<file path="src/rtl/overlay_ctrl.sv">
// overlay_ctrl
//   Sequencer for one overlay job. It streams a program into the PE array,
//   feeds PE_NUM operand words into the input SIPO, and waits a programmed
//   number of compute cycles. It then pulses the output PISO load and counts
//   the serial result words coming back. Only one job is in flight at a time.
//
// Ports
//   clk, rst        clock; synchronous active-high reset
//   start           begin a job (sampled only in IDLE)
//   cfg_inst_num    instructions to stream this job (latched at start)
//   cfg_comp_cyc    compute wait after the last operand (latched at start)
//   busy, done      host handshake: busy for the whole job, done pulses on
//                   the last result word
//   inst_s_*        host instruction stream (valid/ready)
//   data_s_*        host operand stream (valid/ready)
//   inst_in_v/inst_in         registered instruction towards the overlay
//   din_overlay_v/din_overlay registered operand towards the overlay
//   load            PISO parallel-load strobe
//   dout_overlay_v  serial result valid from the overlay
//
// Handshake: a word moves when valid and ready are both high in the same
// cycle. Ready depends only on the registered state, so a valid never
// feeds combinationally into a ready. A valid held while ready is low
// stays pending until ready rises.
module overlay_ctrl #(
  parameter int PE_NUM     = 8,
  parameter int DATA_WIDTH = 16,
  parameter int INST_WIDTH = 64,
  parameter int CNT_W      = 16
) (
  input  logic                    clk,
  input  logic                    rst,
  input  logic                    start,
  input  logic [7:0]              cfg_inst_num,
  input  logic [CNT_W-1:0]        cfg_comp_cyc,
  output logic                    busy,
  output logic                    done,
  input  logic                    inst_s_valid,
  input  logic [INST_WIDTH-1:0]   inst_s_data,
  output logic                    inst_s_ready,
  input  logic                    data_s_valid,
  input  logic [DATA_WIDTH*2-1:0] data_s_data,
  output logic                    data_s_ready,
  output logic                    inst_in_v,
  output logic [INST_WIDTH-1:0]   inst_in,
  output logic                    din_overlay_v,
  output logic [DATA_WIDTH*2-1:0] din_overlay,
  output logic                    load,
  input  logic                    dout_overlay_v
);

  localparam int PW = $clog2(PE_NUM + 1);
  localparam logic [PW-1:0] PE_LAST = PW'(PE_NUM - 1);

  typedef enum logic [2:0] {
    S_IDLE,
    S_INST,
    S_DATA,
    S_COMP,
    S_LOAD,
    S_DRAIN
  } state_t;

  state_t state, state_nxt;

  logic [7:0]       inst_num_q;
  logic [7:0]       inst_cnt;
  logic [CNT_W-1:0] comp_cyc_q;
  logic [CNT_W-1:0] comp_cnt;
  logic [PW-1:0]    data_cnt;
  logic [PW-1:0]    drain_cnt;

  logic inst_xfer;
  logic data_xfer;
  logic job_start;

  assign inst_xfer = inst_s_valid & inst_s_ready;
  assign data_xfer = data_s_valid & data_s_ready;
  assign job_start = (state == S_IDLE) & start;

  // State register
  always_ff @(posedge clk) begin
    if (rst) begin
      state <= S_IDLE;
    end else begin
      state <= state_nxt;
    end
  end

  // Next state and state-decoded outputs
  always_comb begin
    state_nxt    = state;
    busy         = (state != S_IDLE);
    done         = 1'b0;
    inst_s_ready = 1'b0;
    data_s_ready = 1'b0;
    load         = 1'b0;
    case (state)
      S_IDLE: begin
        if (start) begin
          state_nxt = (cfg_inst_num != 8'd0) ? S_INST : S_DATA;
        end
      end
      S_INST: begin
        inst_s_ready = 1'b1;
        if (inst_s_valid && (inst_cnt == inst_num_q - 8'd1)) begin
          state_nxt = S_DATA;
        end
      end
      S_DATA: begin
        data_s_ready = 1'b1;
        if (data_s_valid && (data_cnt == PE_LAST)) begin
          state_nxt = S_COMP;
        end
      end
      S_COMP: begin
        // comp_cnt starts at 0 on entry, so cfg_comp_cyc=N spends N+1 cycles here
        if (comp_cnt == comp_cyc_q) begin
          state_nxt = S_LOAD;
        end
      end
      S_LOAD: begin
        load      = 1'b1;
        state_nxt = S_DRAIN;
      end
      S_DRAIN: begin
        // done follows the last result valid in the same cycle
        if (dout_overlay_v && (drain_cnt == PE_LAST)) begin
          done      = 1'b1;
          state_nxt = S_IDLE;
        end
      end
      default: state_nxt = S_IDLE;
    endcase
  end

  // Configuration, counters and registered overlay-side data
  always_ff @(posedge clk) begin
    if (rst) begin
      inst_num_q    <= '0;
      comp_cyc_q    <= '0;
      inst_cnt      <= '0;
      comp_cnt      <= '0;
      data_cnt      <= '0;
      drain_cnt     <= '0;
      inst_in_v     <= 1'b0;
      inst_in       <= '0;
      din_overlay_v <= 1'b0;
      din_overlay   <= '0;
    end else begin
      inst_in_v     <= inst_xfer;
      din_overlay_v <= data_xfer;
      // Data outputs hold their last value when no transfer happens
      if (inst_xfer) begin
        inst_in <= inst_s_data;
      end
      if (data_xfer) begin
        din_overlay <= data_s_data;
      end

      if (job_start) begin
        inst_num_q <= cfg_inst_num;
        comp_cyc_q <= cfg_comp_cyc;
        inst_cnt   <= '0;
        comp_cnt   <= '0;
        data_cnt   <= '0;
        drain_cnt  <= '0;
      end else begin
        if (inst_xfer) begin
          inst_cnt <= inst_cnt + 8'd1;
        end
        if (data_xfer) begin
          data_cnt <= data_cnt + 1'b1;
        end
        if (state == S_COMP) begin
          comp_cnt <= comp_cnt + 1'b1;
        end
        // Result valids outside DRAIN are ignored
        if ((state == S_DRAIN) && dout_overlay_v) begin
          drain_cnt <= drain_cnt + 1'b1;
        end
      end
    end
  end

endmodule

</file>
<file path="config.mk">
export PLATFORM = asap7
export DESIGN_NAME = overlay_ctrl
export DESIGN_NICKNAME = d
export VERILOG_FILES = /design/src/rtl/overlay_ctrl.sv
export SDC_FILE = /design/constraint.sdc
export NUM_CORES = 1
export LEC_CHECK = 0
export ABC_AREA = 1
export BUFFER_PORTS_ARGS = -buffer_cell BUFx2_ASAP7_75t_R
export CAP_MARGIN = 20
export CORE_AREA = 1.5 1.5 22.3 22.5
export CORNER = BC
export CTS_CLUSTER_SIZE = 28
export DETAILED_ROUTE_END_ITERATION = 12
export DIE_AREA = 0 0 23.8 24
export PLACE_DENSITY = 0.53
export SYNTH_ARGS = -nofsm -noshare
export SYNTH_HDL_FRONTEND = slang
export SYNTH_SLANG_ARGS = --single-unit
</file>
<file path="constraint.sdc">
# times in ps, capacitances in fF
create_clock -name clk -period 320 [get_ports clk]
set_clock_uncertainty 15 [all_clocks]
set_input_delay 32 -clock clk [delete_from_list [all_inputs] [get_ports clk]]
set_output_delay 32 -clock clk [all_outputs]
set_load 10 [all_outputs]
</file>
==> summary.txt, run 1 <==
Total clock sinks -> 157
Maximum frequency from static timing analysis -> 3.59 GHz
Primary FF master, synth -> DFFHQNx1
Clock-pin slew of the registers on the worst-case setup and hold paths -> 14 ps
Row cnt -> 77
Diodes inserted -> 0
Overflow left after global routing -> 0
Initial core utilization -> 24.6%
Post-CTS Setup Repair Bufs -> 0
DP Wirelength -> 1900 microns
Maximum Capacitance Violations -> 0
Number of iterations in the first detailed-routing pass -> 4
Multi-input logic area -> 50.3 sq um
Detail Route Antenna Nets -> 0
Result of the run -> finished clean
Most common cell in the synthesized netlist -> OA21x2
Routability cong. -> 0.509
Max Root-Sink Buffers -> 2
Number of resized instances in the post-cts repair step -> 0
Total Neg Setup Slack -> 0 ps
Power per standard cell area -> 22500 nW/um^2
Proportion of netlist area held by the largest area contributor -> 43.1%
Slack of the worst reg-to-reg path -> 54 ps
Global-route wire length before repair -> 4310 microns
Post-route minimum period -> 278 ps
Root Driver -> BUFx4
Number of nets produced by synthesis -> 956
Core area -> 431 sq um
Post-synthesis area per instance -> 0.128 sq um
Asr flop ratio synth -> 0%
Synth Instances -> 830
Synth warnings -> 1
Data arrival time at the worst-slack endpoint -> 231 ps
Share of cells above drive strength 1 -> 66.9%
Total standard cell area after synthesis -> 106 sq um
Die Wd -> 23.8 microns
Number of violations reported at the end of detailed-routing iteration 0 -> 164
Dominant cells by area after synthesis -> DFFHQNx1, OA21x2, INVx1
Setup slack after placement -> 65.8 ps
Share of synthesized area occupied by flip-flops and latches -> 43.1%
Fill cell instance count of the final layout -> 1981
Layout net count -> 1625
Slew at the pin closest to its max-slew limit -> 178 ps
Synth unique cells -> 32
Vias per Instance -> 5.79
Top post-synthesis cells by count -> OA21x2, DFFHQNx1, INVx1
CP Max Fanout -> 8
Final Routed Wirelength -> 3020 microns
Critical path startpoint category -> register
Setup ws final -> 41.7 ps
Clock insertion delay at the later pin of the skew report -> 68 ps
Finish-stage setup viols -> 0
Final Max Tran Viols -> 0
Data required time of the critical path -> 273 ps
Layout-stage area growth over the synthesis result -> 54.0%
RSZ-0062 raised after global routing -> false
Vias -> 9632
Cell type with the highest aggregate area in the netlist -> DFFHQNx1
Tot GR Track Use -> 5.95%
Total clock buffers created by CTS -> 17
Final Hold Violating Endpoints -> 0
Hold Crit Class -> in2reg
Crit share post-route -> 87.0%
Number of I/O pins -> 229
Setup Crit Path Kind -> reg2out
Leak -> 106 nW
Total area of sequential cells -> 45.8 sq um
Routed len/inst -> 1.81 microns
Flop and latch count out of synthesis -> 157
Peak supply drop -> 7.63 mV
Via count of the first global-routing pass -> 8504
Max_slew headroom -> 44.5%
Pin count of the biggest net entering global routing -> 69
TritonCTS clock tree -> built
Type of element capturing the critical path -> output pin
Number of levels the H-tree was split into -> 4
Area of the die -> 571 sq um
Die boundary height -> 24 microns
Number of remaining DRC errors -> 0
PortBufs -> 228
==> through the flow <==
stage / cell area (sq um) / power (W) / hold WS (ps) / std cells / util, %
after floorplan: 106 / 0.00249 / 22.6 / 830 / -
final: 164 / 0.00368 / 6.66 / 1663 / 38.0
after global placement: 125 / 0.00273 / 26.8 / 1178 / 29.0
after global routing: 164 / 0.00380 / 0.104 / 1663 / 38.0
after detailed placement: 125 / 0.00273 / 27.1 / 1178 / 29.0
after CTS: 148 / 0.00361 / -33.4 / 1450 / 34.4
==> cells by family after synthesis <==
family,after synthesis,share of synthesized area (%)
simple gates,180,16.6
buf+inv,194,9.54
compound gates,272,26.7
xor+xnor,27,4.12
flops,157,43.1
==> cells in the final DEF, fill, tap and decap left out, types with 5 or more instances in the layout <==
cell type	instances
XOR2x2	23
OA211x2	21
DFFHQNx1	157
AND3x1	30
AOI21x1	14
BUFx2	686
INVx1	144
NAND2x1	58
AO21x1	12
BUFx4f	5
NOR2x1	46
NAND3x1	12
BUFx10	16
AND2x2	11
OA21x2	213
BUFx3	7
NAND2x2	5
OAI21x1	11
==> power by group <==
part | total (W) | switching, W | internal [W]
sequential | 0.00113 | 0.0000908 | 0.00104
clock | 0.000743 | 0.000292 | 0.000451
combinational | 0.00181 | 0.00103 | 0.000778
==> flip-flops by register name (all words and copies together), names as in the netlist <==
signal	flops
drain_cnt	4
inst_cnt	8
state	3
data_cnt	4
inst_num_q	8
din_overlay	32
comp_cyc_q	16
inst_in_v	1
inst_in	64
din_overlay_v	1
comp_cnt	16
==> final timing paths <==
path              depth (start not counted)             to             from
setup / recovery                          5           done         state[2]
hold / removal                            5  comp_cyc_q[2]  cfg_comp_cyc[2]
setup reg to reg                          6    inst_in[13]         state[0]
hold reg to reg                           1   comp_cnt[13]     comp_cnt[13]
==> area by class of cell <==
type	instances	share of cell area, %
Inverter	149	4.04
Sequential cell	157	28.0
Timing Repair Buffer	695	31.2
Clock buffer	27	3.18
Clock inverter	2	0.107
Multi-Input combinational cell	479	30.7
Tap cell	154	2.74
==> worst max-delay path: stages, from the launching register on <==
cell      delay (ps)
DFFHQNx1          54
INVx1             20
AND3x1            29
AND2x2            19
AND2x2            16
BUFx2             25
==> repair_timing <==
item,in CTS,in global routing
hold buffers,243,213
endpoints found under the hold margin,131,119
setup endpoints to repair,0,0
==> routing by layer <==
metal | vias to the layer above | routed length (microns) | track usage, %
M1 | 4002 | - | -
M2 | 5040 | 1180 | 13.0
M3 | 453 | 1470 | 11.3
M4 | 137 | 233 | 2.76
M5 | 0 | 137 | 2.20
M6 | 0 | 0 | 0
M7 | - | 0 | 0
(Power assumes the default switching activity.)
==> run 2: changes to the inputs <==
Settings changed: REMOVE_ABC_BUFFERS set to 1, SLEW_MARGIN set to 20.
Clock period 320 ps to 340 ps, I/O delays scaled along.
==> summary.txt, run 2 (synthesis gave the netlist of run 1 again) <==
Root Driver -> BUFx4
Via count of the first global-routing pass -> 8475
Setup Crit Path Kind -> reg2out
Row cnt -> 77
Most common cell after layout, fill and taps aside -> BUFx2
Max FFs per register -> 64
Overflow left after global routing -> 0
Crit share post-route -> 81.5%
Total clock buffers created by CTS -> 17
TritonCTS clock tree -> built
Most frequent cells in the layout -> BUFx2, OA21x2, DFFHQNx1
Critical path startpoint category -> register
Vias per Instance -> 5.73
CTS hold repair buffers -> 244
Diodes inserted -> 0
Maximum Capacitance Violations -> 0
Share of cells above drive strength 1 -> 66.4%
DP Wirelength -> 1940 microns
CP Max Fanout -> 8
Routed len/inst -> 1.80 microns
Layout-stage area growth over the synthesis result -> 54.0%
Final hold slack -> 0.115 ps
Global-route wire length before repair -> 4330 microns
Data required time of the critical path -> 291 ps
Number of levels the H-tree was split into -> 4
Power per standard cell area -> 21900 nW/um^2
RSZ-0062 raised after global routing -> false
Area of the die -> 571 sq um
Peak supply drop -> 6.37 mV
Number of I/O pins -> 229
Final Max Tran Viols -> 0
Max_slew headroom -> 65.5%
Setup ws final -> 62.8 ps
Number of violations reported at the end of detailed-routing iteration 0 -> 101
Final Hold Violating Endpoints -> 0
Clock insertion delay at the later pin of the skew report -> 67 ps
Number of remaining DRC errors -> 0
Post-CTS Setup Repair Bufs -> 0
Number of resized instances in the post-cts repair step -> 0
Clock-pin slew of the registers on the worst-case setup and hold paths -> 13 ps
Pin count of the biggest net entering global routing -> 55
Layout net count -> 1603
Register ranked first by flip-flop count -> inst_in
Number of iterations in the first detailed-routing pass -> 4
Die Wd -> 23.8 microns
Vias -> 9419
PortBufs -> 228
Slew at the pin closest to its max-slew limit -> 110 ps
Hold Crit Class -> in2reg
Finish-stage setup viols -> 0
Final Routed Wirelength -> 2960 microns
Routability cong. -> 0.539
Die boundary height -> 24 microns
Data arrival time at the worst-slack endpoint -> 228 ps
Core area -> 431 sq um
Amount of wire on M4 after detailed routing -> 253 microns
Detail Route Antenna Nets -> 0
Tot GR Track Use -> 5.99%
Initial core utilization -> 24.6%
Routed length on M3 -> 1450 microns
Result of the run -> finished clean
Setup slack after placement -> 80.5 ps
Post-route minimum period -> 277 ps
Detailed-routing wirelength on M2 -> 1130 microns
Type of element capturing the critical path -> output pin
Total clock sinks -> 157
Max Root-Sink Buffers -> 2
Leak -> 106 nW
Power consumption -> 0.00358 W
Total Neg Setup Slack -> 0 ps
Registers with the most flip-flops -> inst_in: 64 flops, din_overlay: 32 flops
Maximum frequency from static timing analysis -> 3.61 GHz
-- run 2: through the flow --
stage	util, %	instance area (sq um)	std cells
2_1_floorplan	-	103	785
3_3_place_gp	28.9	125	1176
3_5_place_dp	28.9	125	1176
4_1_cts	34.7	150	1452
5_1_grt	37.9	164	1644
6_report	37.9	164	1644
-- run 2: worst paths after layout --
kind | depth (start not counted) | startpoint | slack, ps | end
worst max-delay path | 5 | state[2] | 63 | done
worst min-delay path | 5 | inst_s_data[11] | 0.1 | inst_in[11]
worst max register to register | 7 | state[0] | 78 | comp_cyc_q[0]
worst min register to register | 1 | comp_cnt[13] | 26 | comp_cnt[13]
-- run 2: report_power, final --
group          switching (W)  total, W  internal [W]
sequential         0.0000840   0.00106      0.000974
clock               0.000324  0.000827      0.000503
combinational       0.000974   0.00170      0.000722
-- run 2: critical path: stages, from the launching register on --
cell	delay, ps
DFFHQNx1	53
INVx1	19
AND3x1	29
AND2x2	19
AND2x2	16
BUFx2	26
-- run 2: cell type report --
cell class,count,area (sq um)
Tap cell,154,4.49
Clock inverter,8,1.31
Fill cell,2001,268
Inverter,149,6.60
Sequential cell,157,45.8
Timing Repair Buffer,673,49.4
Clock buffer,24,5.70
Multi-Input combinational cell,479,50.3
-- run 2: metal layers --
metal / part of all wire (%) / vias to the layer above / global-route usage (%)
M7: 0 / - / 0
M6: 0 / 0 / 0
M5: 4.3 / 0 / 2.35
M4: 8.5 / 126 / 3.16
M3: 49 / 430 / 11.6
M2: 38 / 4902 / 12.3
M1: - / 3961 / -
==> run 3: changes to the inputs <==
Settings changed: ABC_AREA 1 to 0, CORE_AREA 1.5 1.5 22.3 22.5 to 1.5 1.5 21.5 21.7, DIE_AREA 0 0 23.8 24 to 0 0 23 23.2, PLACE_DENSITY 0.53 to 0.54.
Clock period 340 ps to 270 ps, I/O delays scaled along.
==> summary.txt, run 3 <==
M2 track demand over resource in global routing -> 13.0%
Total standard cell area after synthesis -> 98.2 sq um
PortBufs -> 228
Registers with the most flip-flops -> inst_in: 64 flops, din_overlay: 32 flops
Primary FF master, synth -> DFFHQNx1
Tot GR Track Use -> 6.13%
Number of cells after detailed placement -> 1077
Number of iterations in the first detailed-routing pass -> 4
Area after DPL -> 117 sq um
Most common cell in the synthesized netlist -> DFFHQNx1
Leak -> 103 nW
Power per standard cell area -> 18400 nW/um^2
RSZ-0062 raised after global routing -> true
Power consumption -> 0.00289 W
Via count of the first global-routing pass -> 8153
Global routing's busiest layer -> M2
DP Wirelength -> 1790 microns
Largest stage delay, worst path -> 51 ps
Number of I/O pins -> 229
Hold Crit Class -> in2reg
Post-layout instance count excluding filler cells -> 1581
Max FFs per register -> 64
Flop and latch count out of synthesis -> 157
Final Routed Wirelength -> 2930 microns
Fill cell instance count of the final layout -> 1914
Routed len/inst -> 1.85 microns
Global routing usage on M3 -> 11.7%
Asr flop ratio synth -> 0%
Synth warnings -> 1
Routability cong. -> 0.524
Max_slew headroom -> 48.2%
Number of violations reported at the end of detailed-routing iteration 0 -> 202
Critical path startpoint category -> register
Setup Crit Path Kind -> reg2reg
M4 Usage GRT -> 2.24%
Slew at the pin closest to its max-slew limit -> 166 ps
Finish-stage setup viols -> 0
Die boundary height -> 23.2 microns
Worst-path cell with the longest stage delay -> OA211x2
Total clock sinks -> 157
Overflow left after global routing -> 0
Final Max Tran Viols -> 0
Peak supply drop -> 5.33 mV
Data arrival time at the worst-slack endpoint -> 305 ps
Post-route cell area -> 157 sq um
Clock insertion delay at the later pin of the skew report -> 64 ps
Core area -> 399 sq um
Vias -> 9532
Initial core utilization -> 24.6%
Register ranked first by flip-flop count -> inst_in
Detail Route Antenna Nets -> 0
Data required time of the critical path -> 314 ps
Layout net count -> 1546
Clock-pin slew of the registers on the worst-case setup and hold paths -> 14 ps
Share of cells above drive strength 1 -> 65.2%
Global-route wire length before repair -> 4170 microns
Layout-stage area growth over the synthesis result -> 60.0%
Die Wd -> 23 microns
Area of the die -> 534 sq um
Synth unique cells -> 23
Share of synthesized area occupied by flip-flops and latches -> 46.6%
Number of levels the H-tree was split into -> 4
Diodes inserted -> 0
CP Max Fanout -> 68
Result of the run -> finished clean
Max Root-Sink Buffers -> 2
Synth Instances -> 740
Maximum Capacitance Violations -> 0
Total clock buffers created by CTS -> 17
Post-route minimum period -> 261 ps
Most common cell after layout, fill and taps aside -> BUFx2
Cell Chain, Critical Path -> INVx1 -> AND3x2 -> NAND2x2 -> BUFx6f -> OA211x2 -> BUFx2
Top post-synthesis cells by count -> DFFHQNx1, OA211x2, INVx1
Row cnt -> 74
Proportion of netlist area held by the largest area contributor -> 46.6%
Final Hold Violating Endpoints -> 0
Cell type with the highest aggregate area in the netlist -> DFFHQNx1
Vias per Instance -> 6.03
TritonCTS clock tree -> built
Number of remaining DRC errors -> 0
Maximum frequency from static timing analysis -> 3.83 GHz
Crit share post-route -> 96.6%
Root Driver -> BUFx4
Dominant cells by area after synthesis -> DFFHQNx1, OA211x2, AO21x1
Most frequent cells in the layout -> BUFx2, DFFHQNx1, OA211x2
Pin count of the biggest net entering global routing -> 69
Type of element capturing the critical path -> register
Post-synthesis area per instance -> 0.133 sq um
==> run 3: worst max-delay path: cells and delay by family, from the launching register on <==
family | cells | cell delay [ps]
flops | 1 | 50
compound gates | 1 | 51
simple gates | 2 | 38
buf+inv | 3 | 50
==> run 3: metrics by stage <==
stage                     TNS [ps]  util (%)  hold WS, ps  setup WS (ps)
after detailed placement         0      29.3         24.1           14.7
after CTS                        0      34.9        -36.6          0.110
after global placement           0      29.3         23.7           18.0
final                            0      39.4         4.35           9.07
after floorplan             -19319         -         8.01           -284
after global routing         -3.15      39.4       -0.564          -3.15
==> run 3: cells by family after synthesis <==
group / after synthesis / synth area share [%]
xor+xnor: 33 / 5.39
buf+inv: 169 / 9.25
flops: 157 / 46.6
simple gates: 140 / 13.1
compound gates: 241 / 25.7
==> run 3: routing by layer <==
layer  routed length, microns  part of all wire [%]  vias to the layer above
M7                          0                     0                        -
M6                          0                     0                        0
M5                        193                   6.6                        0
M4                        201                   6.9                      172
M3                       1440                    49                      517
M2                       1100                    38                     4957
M1                          -                     -                     3886
==> run 3: layout make-up <==
type	instances	area, sq um	share of cell area [%]
timing repair buffer	719	53.4	34.0
clock buffer	18	3.81	2.42
inverter	111	4.88	3.11
clock inverter	14	1.53	0.974
sequential	157	45.8	29.1
multi-input combinational	414	43.4	27.6
tap	148	4.32	2.75
==> run 3: where the power goes <==
group	total [W]	internal (W)	switching, W
combinational	0.000996	0.000481	0.000515
clock	0.000836	0.000436	0.000401
sequential	0.00106	0.00102	0.0000427
total	0.00289	0.00193	0.000958
==> run 3: worst paths after layout <==
check / start / to / slack [ps] / cells after the start
min: inst_s_data[16] / inst_in[16] / 4 / 5
max: state[0] / inst_in[48] / 9 / 6
max reg2reg: state[0] / inst_in[48] / 9 / 6
min reg2reg: drain_cnt[2] / drain_cnt[2] / 30 / 1
==> run 3: what timing repair did <==
action                                  CTS  global route
endpoints found under the hold margin   126           111
endpoints found under the setup margin    3             3
setup buffers                             5             3
hold buffers                            225           239
pin swaps                                 2             1
gates cloned                              1             0
gates resized for setup                  17             2
